### config.mk
export PLATFORM = asap7
export DESIGN_NAME = issue_unit
export DESIGN_NICKNAME = d
export VERILOG_FILES = /design/src/rtl/issue_unit.sv
export SDC_FILE = /design/constraint.sdc
export NUM_CORES = 1
export LEC_CHECK = 0
export ABC_AREA = 1
export BUFFER_PORTS_ARGS = -buffer_cell BUFx2_ASAP7_75t_R
export CAP_MARGIN = 10
export CORE_MARGIN = 2
export CORE_UTILIZATION = 60
export CORNER = TC
export DETAILED_ROUTE_END_ITERATION = 10
export HOLD_SLACK_MARGIN = 8.0
export PLACE_DENSITY = 0.8
export SLEW_MARGIN = 40
export SYNTH_ARGS = -nofsm -noshare
export SYNTH_HDL_FRONTEND = slang
export SYNTH_SLANG_ARGS = --single-unit
### constraint.sdc
# times in ps, capacitances in fF
create_clock -name clk -period 470 [get_ports clk]
set_input_delay 47 -clock clk [delete_from_list [all_inputs] [get_ports clk]]
set_output_delay 47 -clock clk [all_outputs]
set_load 2 [all_outputs]
### src/rtl/issue_unit.sv
// Tomasulo issue stage: allocates a reservation station, renames sources through the
// register status table, and emits a registered issue packet while snooping the CDB.
module issue_unit #(
  parameter int NUM_ALU_RS = 3,
  parameter int NUM_MEM_RS = 2,
  parameter int TAG_W      = 3
) (
  input  logic                  clk,
  input  logic                  reset,
  input  logic                  inst_valid,
  input  logic                  mem,
  input  logic                  mul,
  input  logic                  lwSw,
  input  logic [4:0]            rs1,
  input  logic [4:0]            rs2,
  input  logic [4:0]            rd,
  input  logic                  inactive,
  output logic                  inst_ready,
  input  logic                  cdb_valid,
  input  logic [TAG_W-1:0]      cdb_tag,
  output logic                  issue_valid,
  output logic [TAG_W-1:0]      issue_tag,
  output logic [TAG_W-1:0]      issue_qj,
  output logic [TAG_W-1:0]      issue_qk,
  output logic [4:0]            issue_rs1,
  output logic [4:0]            issue_rs2,
  output logic [4:0]            issue_rd,
  output logic                  issue_is_mem,
  output logic                  issue_is_load,
  output logic                  issue_mul,
  output logic [NUM_ALU_RS-1:0] alu_busy,
  output logic [NUM_MEM_RS-1:0] mem_busy
);

  localparam int NUM_RS = NUM_ALU_RS + NUM_MEM_RS;

  logic [NUM_RS-1:0] r_busy;
  logic [TAG_W-1:0]  r_rat [32];
  logic              r_issue_valid;
  logic [TAG_W-1:0]  r_issue_tag, r_issue_qj, r_issue_qk;
  logic [4:0]        r_issue_rs1, r_issue_rs2, r_issue_rd;
  logic              r_issue_is_mem, r_issue_is_load, r_issue_mul;

  logic              w_cls_alu, w_cls_mem, w_is_load;
  logic              w_alloc_found;
  logic [TAG_W-1:0]  w_alloc_tag;
  logic              w_issue, w_writes_rd, w_cdb_hit;
  logic [TAG_W-1:0]  w_qj, w_qk;
  logic [NUM_RS-1:0] w_busy_next;
  logic [TAG_W-1:0]  w_rat_next [32];

  assign w_cls_mem = mem & ~inactive;
  assign w_cls_alu = ~mem & ~inactive;
  assign w_is_load = mem & lwSw;

  // Descending scan so the lowest free index of the requested class wins.
  always_comb begin
    w_alloc_found = 1'b0;
    w_alloc_tag   = '0;
    for (int i = NUM_RS - 1; i >= 0; i--) begin
      if (!r_busy[i] && ((i < NUM_ALU_RS) ? w_cls_alu : w_cls_mem)) begin
        w_alloc_found = 1'b1;
        w_alloc_tag   = TAG_W'(i + 1);
      end
    end
  end

  assign inst_ready  = inactive | w_alloc_found;
  assign w_issue     = inst_valid & inst_ready & ~inactive;
  assign w_writes_rd = w_issue & (~mem | lwSw) & (rd != 5'd0);
  assign w_cdb_hit   = cdb_valid && (cdb_tag != '0) && (cdb_tag <= TAG_W'(NUM_RS));

  assign w_qj = ((rs1 == 5'd0) || (cdb_valid && r_rat[rs1] == cdb_tag)) ? '0 : r_rat[rs1];
  assign w_qk = ((rs2 == 5'd0) || w_is_load || (cdb_valid && r_rat[rs2] == cdb_tag)) ? '0 : r_rat[rs2];

  genvar gi;
  generate
    for (gi = 0; gi < NUM_RS; gi++) begin : g_busy
      assign w_busy_next[gi] = (w_issue && w_alloc_tag == TAG_W'(gi + 1)) |
                               (r_busy[gi] & ~(w_cdb_hit && cdb_tag == TAG_W'(gi + 1)));
    end
    // The issue write to rd takes priority over a same-cycle CDB clear.
    for (gi = 0; gi < 32; gi++) begin : g_rat
      assign w_rat_next[gi] = (w_writes_rd && rd == 5'(gi)) ? w_alloc_tag :
                              (w_cdb_hit && r_rat[gi] == cdb_tag) ? '0 : r_rat[gi];
    end
  endgenerate

  always_ff @(posedge clk or posedge reset) begin
    if (reset) begin
      r_busy <= '0;
      for (int i = 0; i < 32; i++) r_rat[i] <= '0;
    end else begin
      r_busy <= w_busy_next;
      for (int i = 0; i < 32; i++) r_rat[i] <= w_rat_next[i];
    end
  end

  always_ff @(posedge clk or posedge reset) begin
    if (reset) begin
      r_issue_valid   <= 1'b0;
      r_issue_tag     <= '0;
      r_issue_qj      <= '0;
      r_issue_qk      <= '0;
      r_issue_rs1     <= '0;
      r_issue_rs2     <= '0;
      r_issue_rd      <= '0;
      r_issue_is_mem  <= 1'b0;
      r_issue_is_load <= 1'b0;
      r_issue_mul     <= 1'b0;
    end else begin
      r_issue_valid <= w_issue;
      if (w_issue) begin
        r_issue_tag     <= w_alloc_tag;
        r_issue_qj      <= w_qj;
        r_issue_qk      <= w_qk;
        r_issue_rs1     <= rs1;
        r_issue_rs2     <= rs2;
        r_issue_rd      <= rd;
        r_issue_is_mem  <= mem;
        r_issue_is_load <= w_is_load;
        r_issue_mul     <= mul;
      end
    end
  end

  assign issue_valid   = r_issue_valid;
  assign issue_tag     = r_issue_tag;
  assign issue_qj      = r_issue_qj;
  assign issue_qk      = r_issue_qk;
  assign issue_rs1     = r_issue_rs1;
  assign issue_rs2     = r_issue_rs2;
  assign issue_rd      = r_issue_rd;
  assign issue_is_mem  = r_issue_is_mem;
  assign issue_is_load = r_issue_is_load;
  assign issue_mul     = r_issue_mul;
  assign alu_busy      = r_busy[NUM_ALU_RS-1:0];
  assign mem_busy      = r_busy[NUM_RS-1:NUM_ALU_RS];

endmodule
==> results of run 1 <==
[flip-flops by register name (all words and copies together), names as in the netlist]
register,cells
r_rat,93
issue_rd,5
issue_rs1,5
issue_rs2,5
r_busy,5
issue_qj,3
issue_qk,3
issue_tag,3
issue_is_load,1
issue_is_mem,1
issue_mul,1
issue_valid,1
[worst min-delay path, cell delays in order]
cell,delay (ps)
BUFx2,16
NAND2x1,13
NOR2x1,10
AO21x1,19
OAI21x1,7
[how the worst min path moves through the flow]
stage / endpoint / cells past startpoint / slack [ps]
2_1_floorplan: r_busy[0] / 2 / 54
3_3_place_gp: r_rat[39] / 1 / 63
3_5_place_dp: r_rat[9] / 2 / 60
4_1_cts: issue_mul / 4 / 9
5_1_grt: r_busy[4] / 5 / 10
6_report: r_busy[4] / 5 / 8
[power by group through the flow]
stage	logic [mW]	registers (mW)	clock network [mW]
after floorplan	0.643	0.590	0
after global placement	0.712	0.620	0
after detailed placement	0.723	0.623	0
after CTS	0.727	0.616	0.342
after global routing	0.765	0.627	0.353
final	0.733	0.619	0.342
[per-layer routing]
metal | wire length, um | track usage [%] | up-vias
M1 | - | - | 4296
M2 | 1350 | 27.6 | 6724
M4 | 540 | 2.75 | 73
M7 | 0 | 0 | -
M3 | 1930 | 23.2 | 1006
M5 | 98 | 2.14 | 0
M6 | 0 | 0 | 0
[kinds of logic (layout without fill, tap and decap cells)]
family / Yosys count / after routing / share of synthesized area (%)
flops: 126 / 126 / 29.8
buf+inv: 273 / 327 / 9.35
xor+xnor: 93 / 93 / 9.29
compound gates: 391 / 391 / 29.5
other cells: 1 / 126 / 0.0273
simple gates: 372 / 372 / 22.0
[cell usage after synthesis (all sizes together)]
cell type	count	area share, %
NOR2	115	6.3
DFFASRHQN	126	30
OAI22	96	8.7
OR3	4	0.22
NAND3	3	0.30
AOI211	4	0.44
INV	193	5.3
NAND2	155	9.6
BUF	80	4.0
AO21	40	2.2
XNOR2	93	9.3
OAI21	137	10
NOR3	2	0.20
AO32	2	0.15
OR5	1	0.073
AOI22	1	0.091
OA21	7	0.45
OR4	34	2.2
OR2	4	0.22
AND3	9	0.49
TIEHI	1	0.027
AOI21	104	7.6
AND2	45	2.5
[through the flow]
stage / cells / hold slack (ps)
after detailed placement: 1507 / 60.2
after floorplan: 1381 / 54.4
after CTS: 1550 / 8.97
after global placement: 1505 / 62.7
final: 1553 / 8.33
after global routing: 1553 / 10.1
[timing repair]
item                                   4_1_cts  5_1_grt
setup buffers                                0        0
setup endpoints to repair                    0        0
hold buffers                                11        1
endpoints found under the hold margin       50        1
[layout make-up]
class / instances / area share, %
tie: 126 / 3.09
inverter: 193 / 4.83
tap: 118 / 1.93
timing repair buffer: 102 / 5.41
sequential: 126 / 26.8
multi-input combinational: 856 / 54.7
clock inverter: 12 / 1.03
clock buffer: 20 / 2.21
==> flow_summary.json, run 1 <==
{
  "setup_slack_ps": 78.3,
  "place_worst_setup_slack_ps": 76.7,
  "grt_pass1_vias": 10678,
  "slew_violations": 0,
  "grt_pass1_wl_um": 5990,
  "hp-start": "cdb_valid",
  "r2r_start": "r_busy[0]",
  "die-height_um": 20.4,
  "outcome": "finished, final reports clean",
  "cts_resized": 0,
  "cts_tree": "built",
  "ir_worst_vdd_mv": 4.67,
  "grt_overflow": 0,
  "insertion_delay_ps": 91,
  "drtAntennaViolNets": 0,
  "cts_buffers": 17,
  "ioPinCount": 60,
  "rr_endpoint": "r_rat[63]",
  "fin_area_sq_um": 178,
  "crit_slowest_cell": "DFFASRHQNx1",
  "slowest_delay_ps": 69,
  "drt-vias-per-instance": 7.79,
  "crit_top_cell": "NAND2x2",
  "globalRouteTotalUtil_pct": 11.4,
  "clockPowerShare_pct": 20.2,
  "coreArea_sq_um": 259,
  "synthDistinctLibCells": 33,
  "drtIter0Drc": 269,
  "finalWirelength_um": 3920,
  "drt_drc_violations_left": 0,
  "skew_ps": 11.4,
  "fillCellCount": 1376,
  "period_minus_slack_ps": 392,
  "power.share.sequential_pct": 36.5,
  "path_cells": "INVx1 -> NOR2x1 -> OR4x1 -> NAND2x2 -> NOR2x2 -> BUFx3 -> NAND2x2 -> NAND2x2 -> OAI22x1",
  "cts_sinks": 126,
  "critPathCapture": "r_rat[63]",
  "layout_common_cells": "186 x INVx1, 137 x OAI21x1, 126 x DFFASRHQNx1, 126 x TIEHIx1, 123 x NAND2x1",
  "worstSetupPathType": "reg -> reg",
  "r2r_cells": 9,
  "critPathTopFamily": "simple AND/OR/NAND/NOR gates",
  "nets": 1448,
  "leakagePower_nw": 122,
  "rows": 59,
  "crit_start": "r_busy[0]",
  "setup_viol": 0,
  "cts_root_buf": "BUFx4",
  "syn2layout_area_growth_pct": 11.2,
  "rsz0062_at_grt": "false",
  "avgSynthCellArea_sq_um": 0.128,
  "p_int_uw": 975,
  "hold_path.class": "in -> reg",
  "clkTransAtPathRegs_ps": 17,
  "post-route-period-util_pct": 83.3,
  "vias": 12099,
  "power_density_mw_per_mm2": 9500,
  "setup_tns_ps": 0,
  "seq_area_sq_um": 47.8,
  "io_buffers": 59,
  "place_area_sq_um": 171,
  "path_depth": 9,
  "synthesis.area_sq_um": 160,
  "synth_warnings": 1,
  "wl_per_cell_um": 2.52,
  "drive_above_1_share_pct": 22.6,
  "syn_inst": 1256,
  "multi_input_area_sq_um": 97.7,
  "max_clock_freq_ghz": 2.55,
  "clockBufferDepth": 2,
  "cap_violations": 0,
  "endpoint_kind": "register",
  "start_util_pct": 62.0,
  "worstSetupStartpointType": "register",
  "comb_power_share_pct": 43.3,
  "total_power_mw": 1.69,
  "diodes": 0,
  "place.gp.congestion": 0.606,
  "firstDrtPassIters": 4,
  "crit_buf_inv": 2,
  "slew_headroom_pct": 42.3,
  "worst-slew-pin-transition_ps": 185,
  "final-hold-violation-count": 0,
  "ys_ff_latch": 126,
  "p_sw_share_pct": 42.4,
  "p_sw_uw": 719,
  "fin_util_pct": 68.9,
  "hpwl_um": 2830,
  "die_w_um": 20.4,
  "synth-seq-area-share_pct": 29.8,
  "fp.dieArea_sq_um": 414,
  "cp.arrival_ps": 452,
  "regToRegSetupSlack_ps": 78,
  "mostFrequentLayoutCell": "INVx1",
  "grt_max_degree": 90,
  "cp_max_fo": 10,
  "crit_required_ps": 530,
  "htree_levels": 4
}
Note: power is estimated with default switching activity, not from simulation.
==> run 2: changes to the inputs <==
Settings changed: ABC_AREA 1 to 0, PLACE_DENSITY 0.8 to 0.81.
Clock period 470 ps to 370 ps, I/O delays scaled along.
==> flow_summary.json, run 2 <==
{
  "drtAntennaViolNets": 0,
  "grt_overflow": 0,
  "crit_required_ps": 429,
  "fin_util_pct": 69.6,
  "m4_length_um": 403,
  "setup_slack_ps": 20.0,
  "largest_reg_flops": 93,
  "fin_area_sq_um": 155,
  "synthSimpleGateAreaFrac_pct": 19.4,
  "crit_slowest_cell": "DFFASRHQNx1",
  "synth-xor-area-share_pct": 11.1,
  "place_area_sq_um": 149,
  "path_cells": "INVx1 -> AOI21x1 -> OR3x2 -> NAND3x2 -> INVx4 -> AND5x1 -> NAND2x1 -> NAND2x1 -> OAI22x1",
  "cts_root_buf": "BUFx4",
  "yosysTopAreaCellShare_pct": 35.0,
  "gr-usage-m3_pct": 21.6,
  "vias": 10328,
  "cts_buffers": 17,
  "place_worst_setup_slack_ps": 24.4,
  "yosys.area.top_type": "DFFASRHQNx1",
  "cts_tree": "built",
  "synth-seq-area-share_pct": 35.0,
  "grt_pass1_wl_um": 5080,
  "wl_per_cell_um": 2.58,
  "grt_pass1_vias": 9146,
  "hp-start": "rd[2]",
  "ys.flop_type": "DFFASRHQNx1",
  "endpoint_kind": "register",
  "post-route-period-util_pct": 94.6,
  "leakagePower_nw": 103,
  "drt_drc_violations_left": 0,
  "cap_violations": 0,
  "start_util_pct": 61.2,
  "place.gp.congestion": 0.595,
  "synth_fa_ha_area_share_pct": 0,
  "postCtsSetupBuffers": 0,
  "clockBufferDepth": 2,
  "setup_viol": 0,
  "clkTransAtPathRegs_ps": 15,
  "synth_comb_area_leader": "compound AO/OA/AOI/OAI gates",
  "fp.dieArea_sq_um": 364,
  "diodes": 0,
  "io_buffers": 59,
  "m2Wirelength_um": 1160,
  "slew_violations": 0,
  "max_clock_freq_ghz": 2.86,
  "ioPinCount": 60,
  "firstDrtPassIters": 4,
  "grt_max_degree": 68,
  "crit_top_cell": "NAND2x1",
  "mostFrequentLayoutCell": "NAND2x1",
  "drtIter0Drc": 308,
  "use_m2_pct": 26.5,
  "synth_warnings": 1,
  "drt-vias-per-instance": 8.10,
  "htree_levels": 4,
  "die-height_um": 19.1,
  "hold_path.class": "in -> reg",
  "worst-slew-pin-transition_ps": 156,
  "ys_ff_latch": 126,
  "multi_input_area_sq_um": 79.8,
  "power_density_mw_per_mm2": 12700,
  "coreArea_sq_um": 223,
  "ir_worst_vdd_mv": 4.18,
  "drive_above_1_share_pct": 35.0,
  "crit_start": "r_busy[0]",
  "r2r_start": "r_busy[0]",
  "layout_common_cells": "128 x NAND2x1, 126 x DFFASRHQNx1, 126 x TIEHIx1, 95 x OAI22x1, 94 x XNOR2x2",
  "largest-register": "r_rat",
  "globalRouteTotalUtil_pct": 10.9,
  "syn2layout_area_growth_pct": 13.8,
  "seq_area_sq_um": 47.8,
  "rsz0062_at_grt": "false",
  "cp_max_fo": 10,
  "outcome": "finished, final reports clean",
  "setup_tns_ps": 0,
  "insertion_delay_ps": 85,
  "worstSetupStartpointType": "register",
  "synth_commonest_cells": "128 x NAND2x1, 126 x DFFASRHQNx1, 95 x OAI22x1",
  "slew_headroom_pct": 51.3,
  "fillCellCount": 1120,
  "skew_ps": 5.11,
  "yosysMostFrequentCell": "NAND2x1",
  "final-hold-violation-count": 0,
  "slowest_delay_ps": 72,
  "cp.arrival_ps": 409,
  "period_minus_slack_ps": 350,
  "worstSetupPathType": "reg -> reg",
  "synth.area.top_cells": "DFFASRHQNx1 35%, XNOR2x2 11%, OAI22x1 10%",
  "syn_inst": 952,
  "finalWirelength_um": 3290,
  "top_usage_layer": "M2",
  "rows": 55,
  "synthesis.area_sq_um": 136,
  "cts_sinks": 126,
  "m3_length_um": 1620,
  "die_w_um": 19.1,
  "avgSynthCellArea_sq_um": 0.143,
  "hpwl_um": 2330,
  "ys_async_sr_fraction_pct": 100,
  "grt_use_m4_pct": 1.89,
  "hold_ws_ps": 10.2,
  "synthDistinctLibCells": 42,
  "nets": 1178,
  "synth-compound-area-share_pct": 28.0
}
==> run 2: final cells by class <==
| type | instances | share of cell area, % |
|---|---|---|
| clock inverters | 10 | 0.611 |
| flip-flops and latches | 126 | 30.8 |
| inverters | 93 | 2.70 |
| well taps | 110 | 2.07 |
| repair buffers | 117 | 6.19 |
| tie cells | 126 | 3.55 |
| multi-input cells | 671 | 51.4 |
| clock buffers | 22 | 2.71 |
==> run 2: stage by stage <==
stage,cells,power [mW]
2_1_floorplan,1077,1.40
3_3_place_gp,1227,1.52
3_5_place_dp,1227,1.53
4_1_cts,1275,1.96
5_1_grt,1275,2.03
6_report,1275,1.97
==> run 2: metal layers <==
layer / part of all wire [%] / vias to the layer above
M4: 12 / 98
M2: 35 / 5730
M3: 49 / 859
M7: 0.27 / -
M6: 0.030 / 3
M5: 3.0 / 3
M1: - / 3635
==> run 2: worst paths after layout <==
kind / to / slack, ps / cells past startpoint
worst max-delay path: r_rat[14] / 20 / 9
worst min-delay path: issue_rd[2] / 10 / 5
worst max register to register: r_rat[14] / 20 / 9
max in group asynchronous: r_rat[38] / 234 / 5
min in group asynchronous: r_rat[66] / 14 / 4
worst min register to register: issue_tag[1] / 57 / 1
==> run 2: kinds of logic after synthesis <==
kind of cell,count (synthesis)
xor gates and xnor gates,94
AOI/OAI and AO/OA,294
DFF,126
and+or+nand+nor,283
buffers and inverters,154
other,1
==> run 2: report_power, final <==
part	total [mW]	switching, mW	leakage [nW]	internal [mW]
clock	0.432	0.186	7.34	0.246
sequential	0.773	0.220	20.2	0.553
combinational	0.766	0.328	75.8	0.438
==> run 2: worst max-delay path, delay by kind of cell, from the launching register on <==
family | cells | cell delay [ps]
AOI/OAI and AO/OA | 2 | 32
buffers and inverters | 2 | 42
and+or+nand+nor | 5 | 176
DFF | 1 | 72
==> run 2: what timing repair did <==
item                      4_1_cts  5_1_grt
hold buffers                   16        0
gates resized for setup         0        0
hold endpoints to repair       50        0
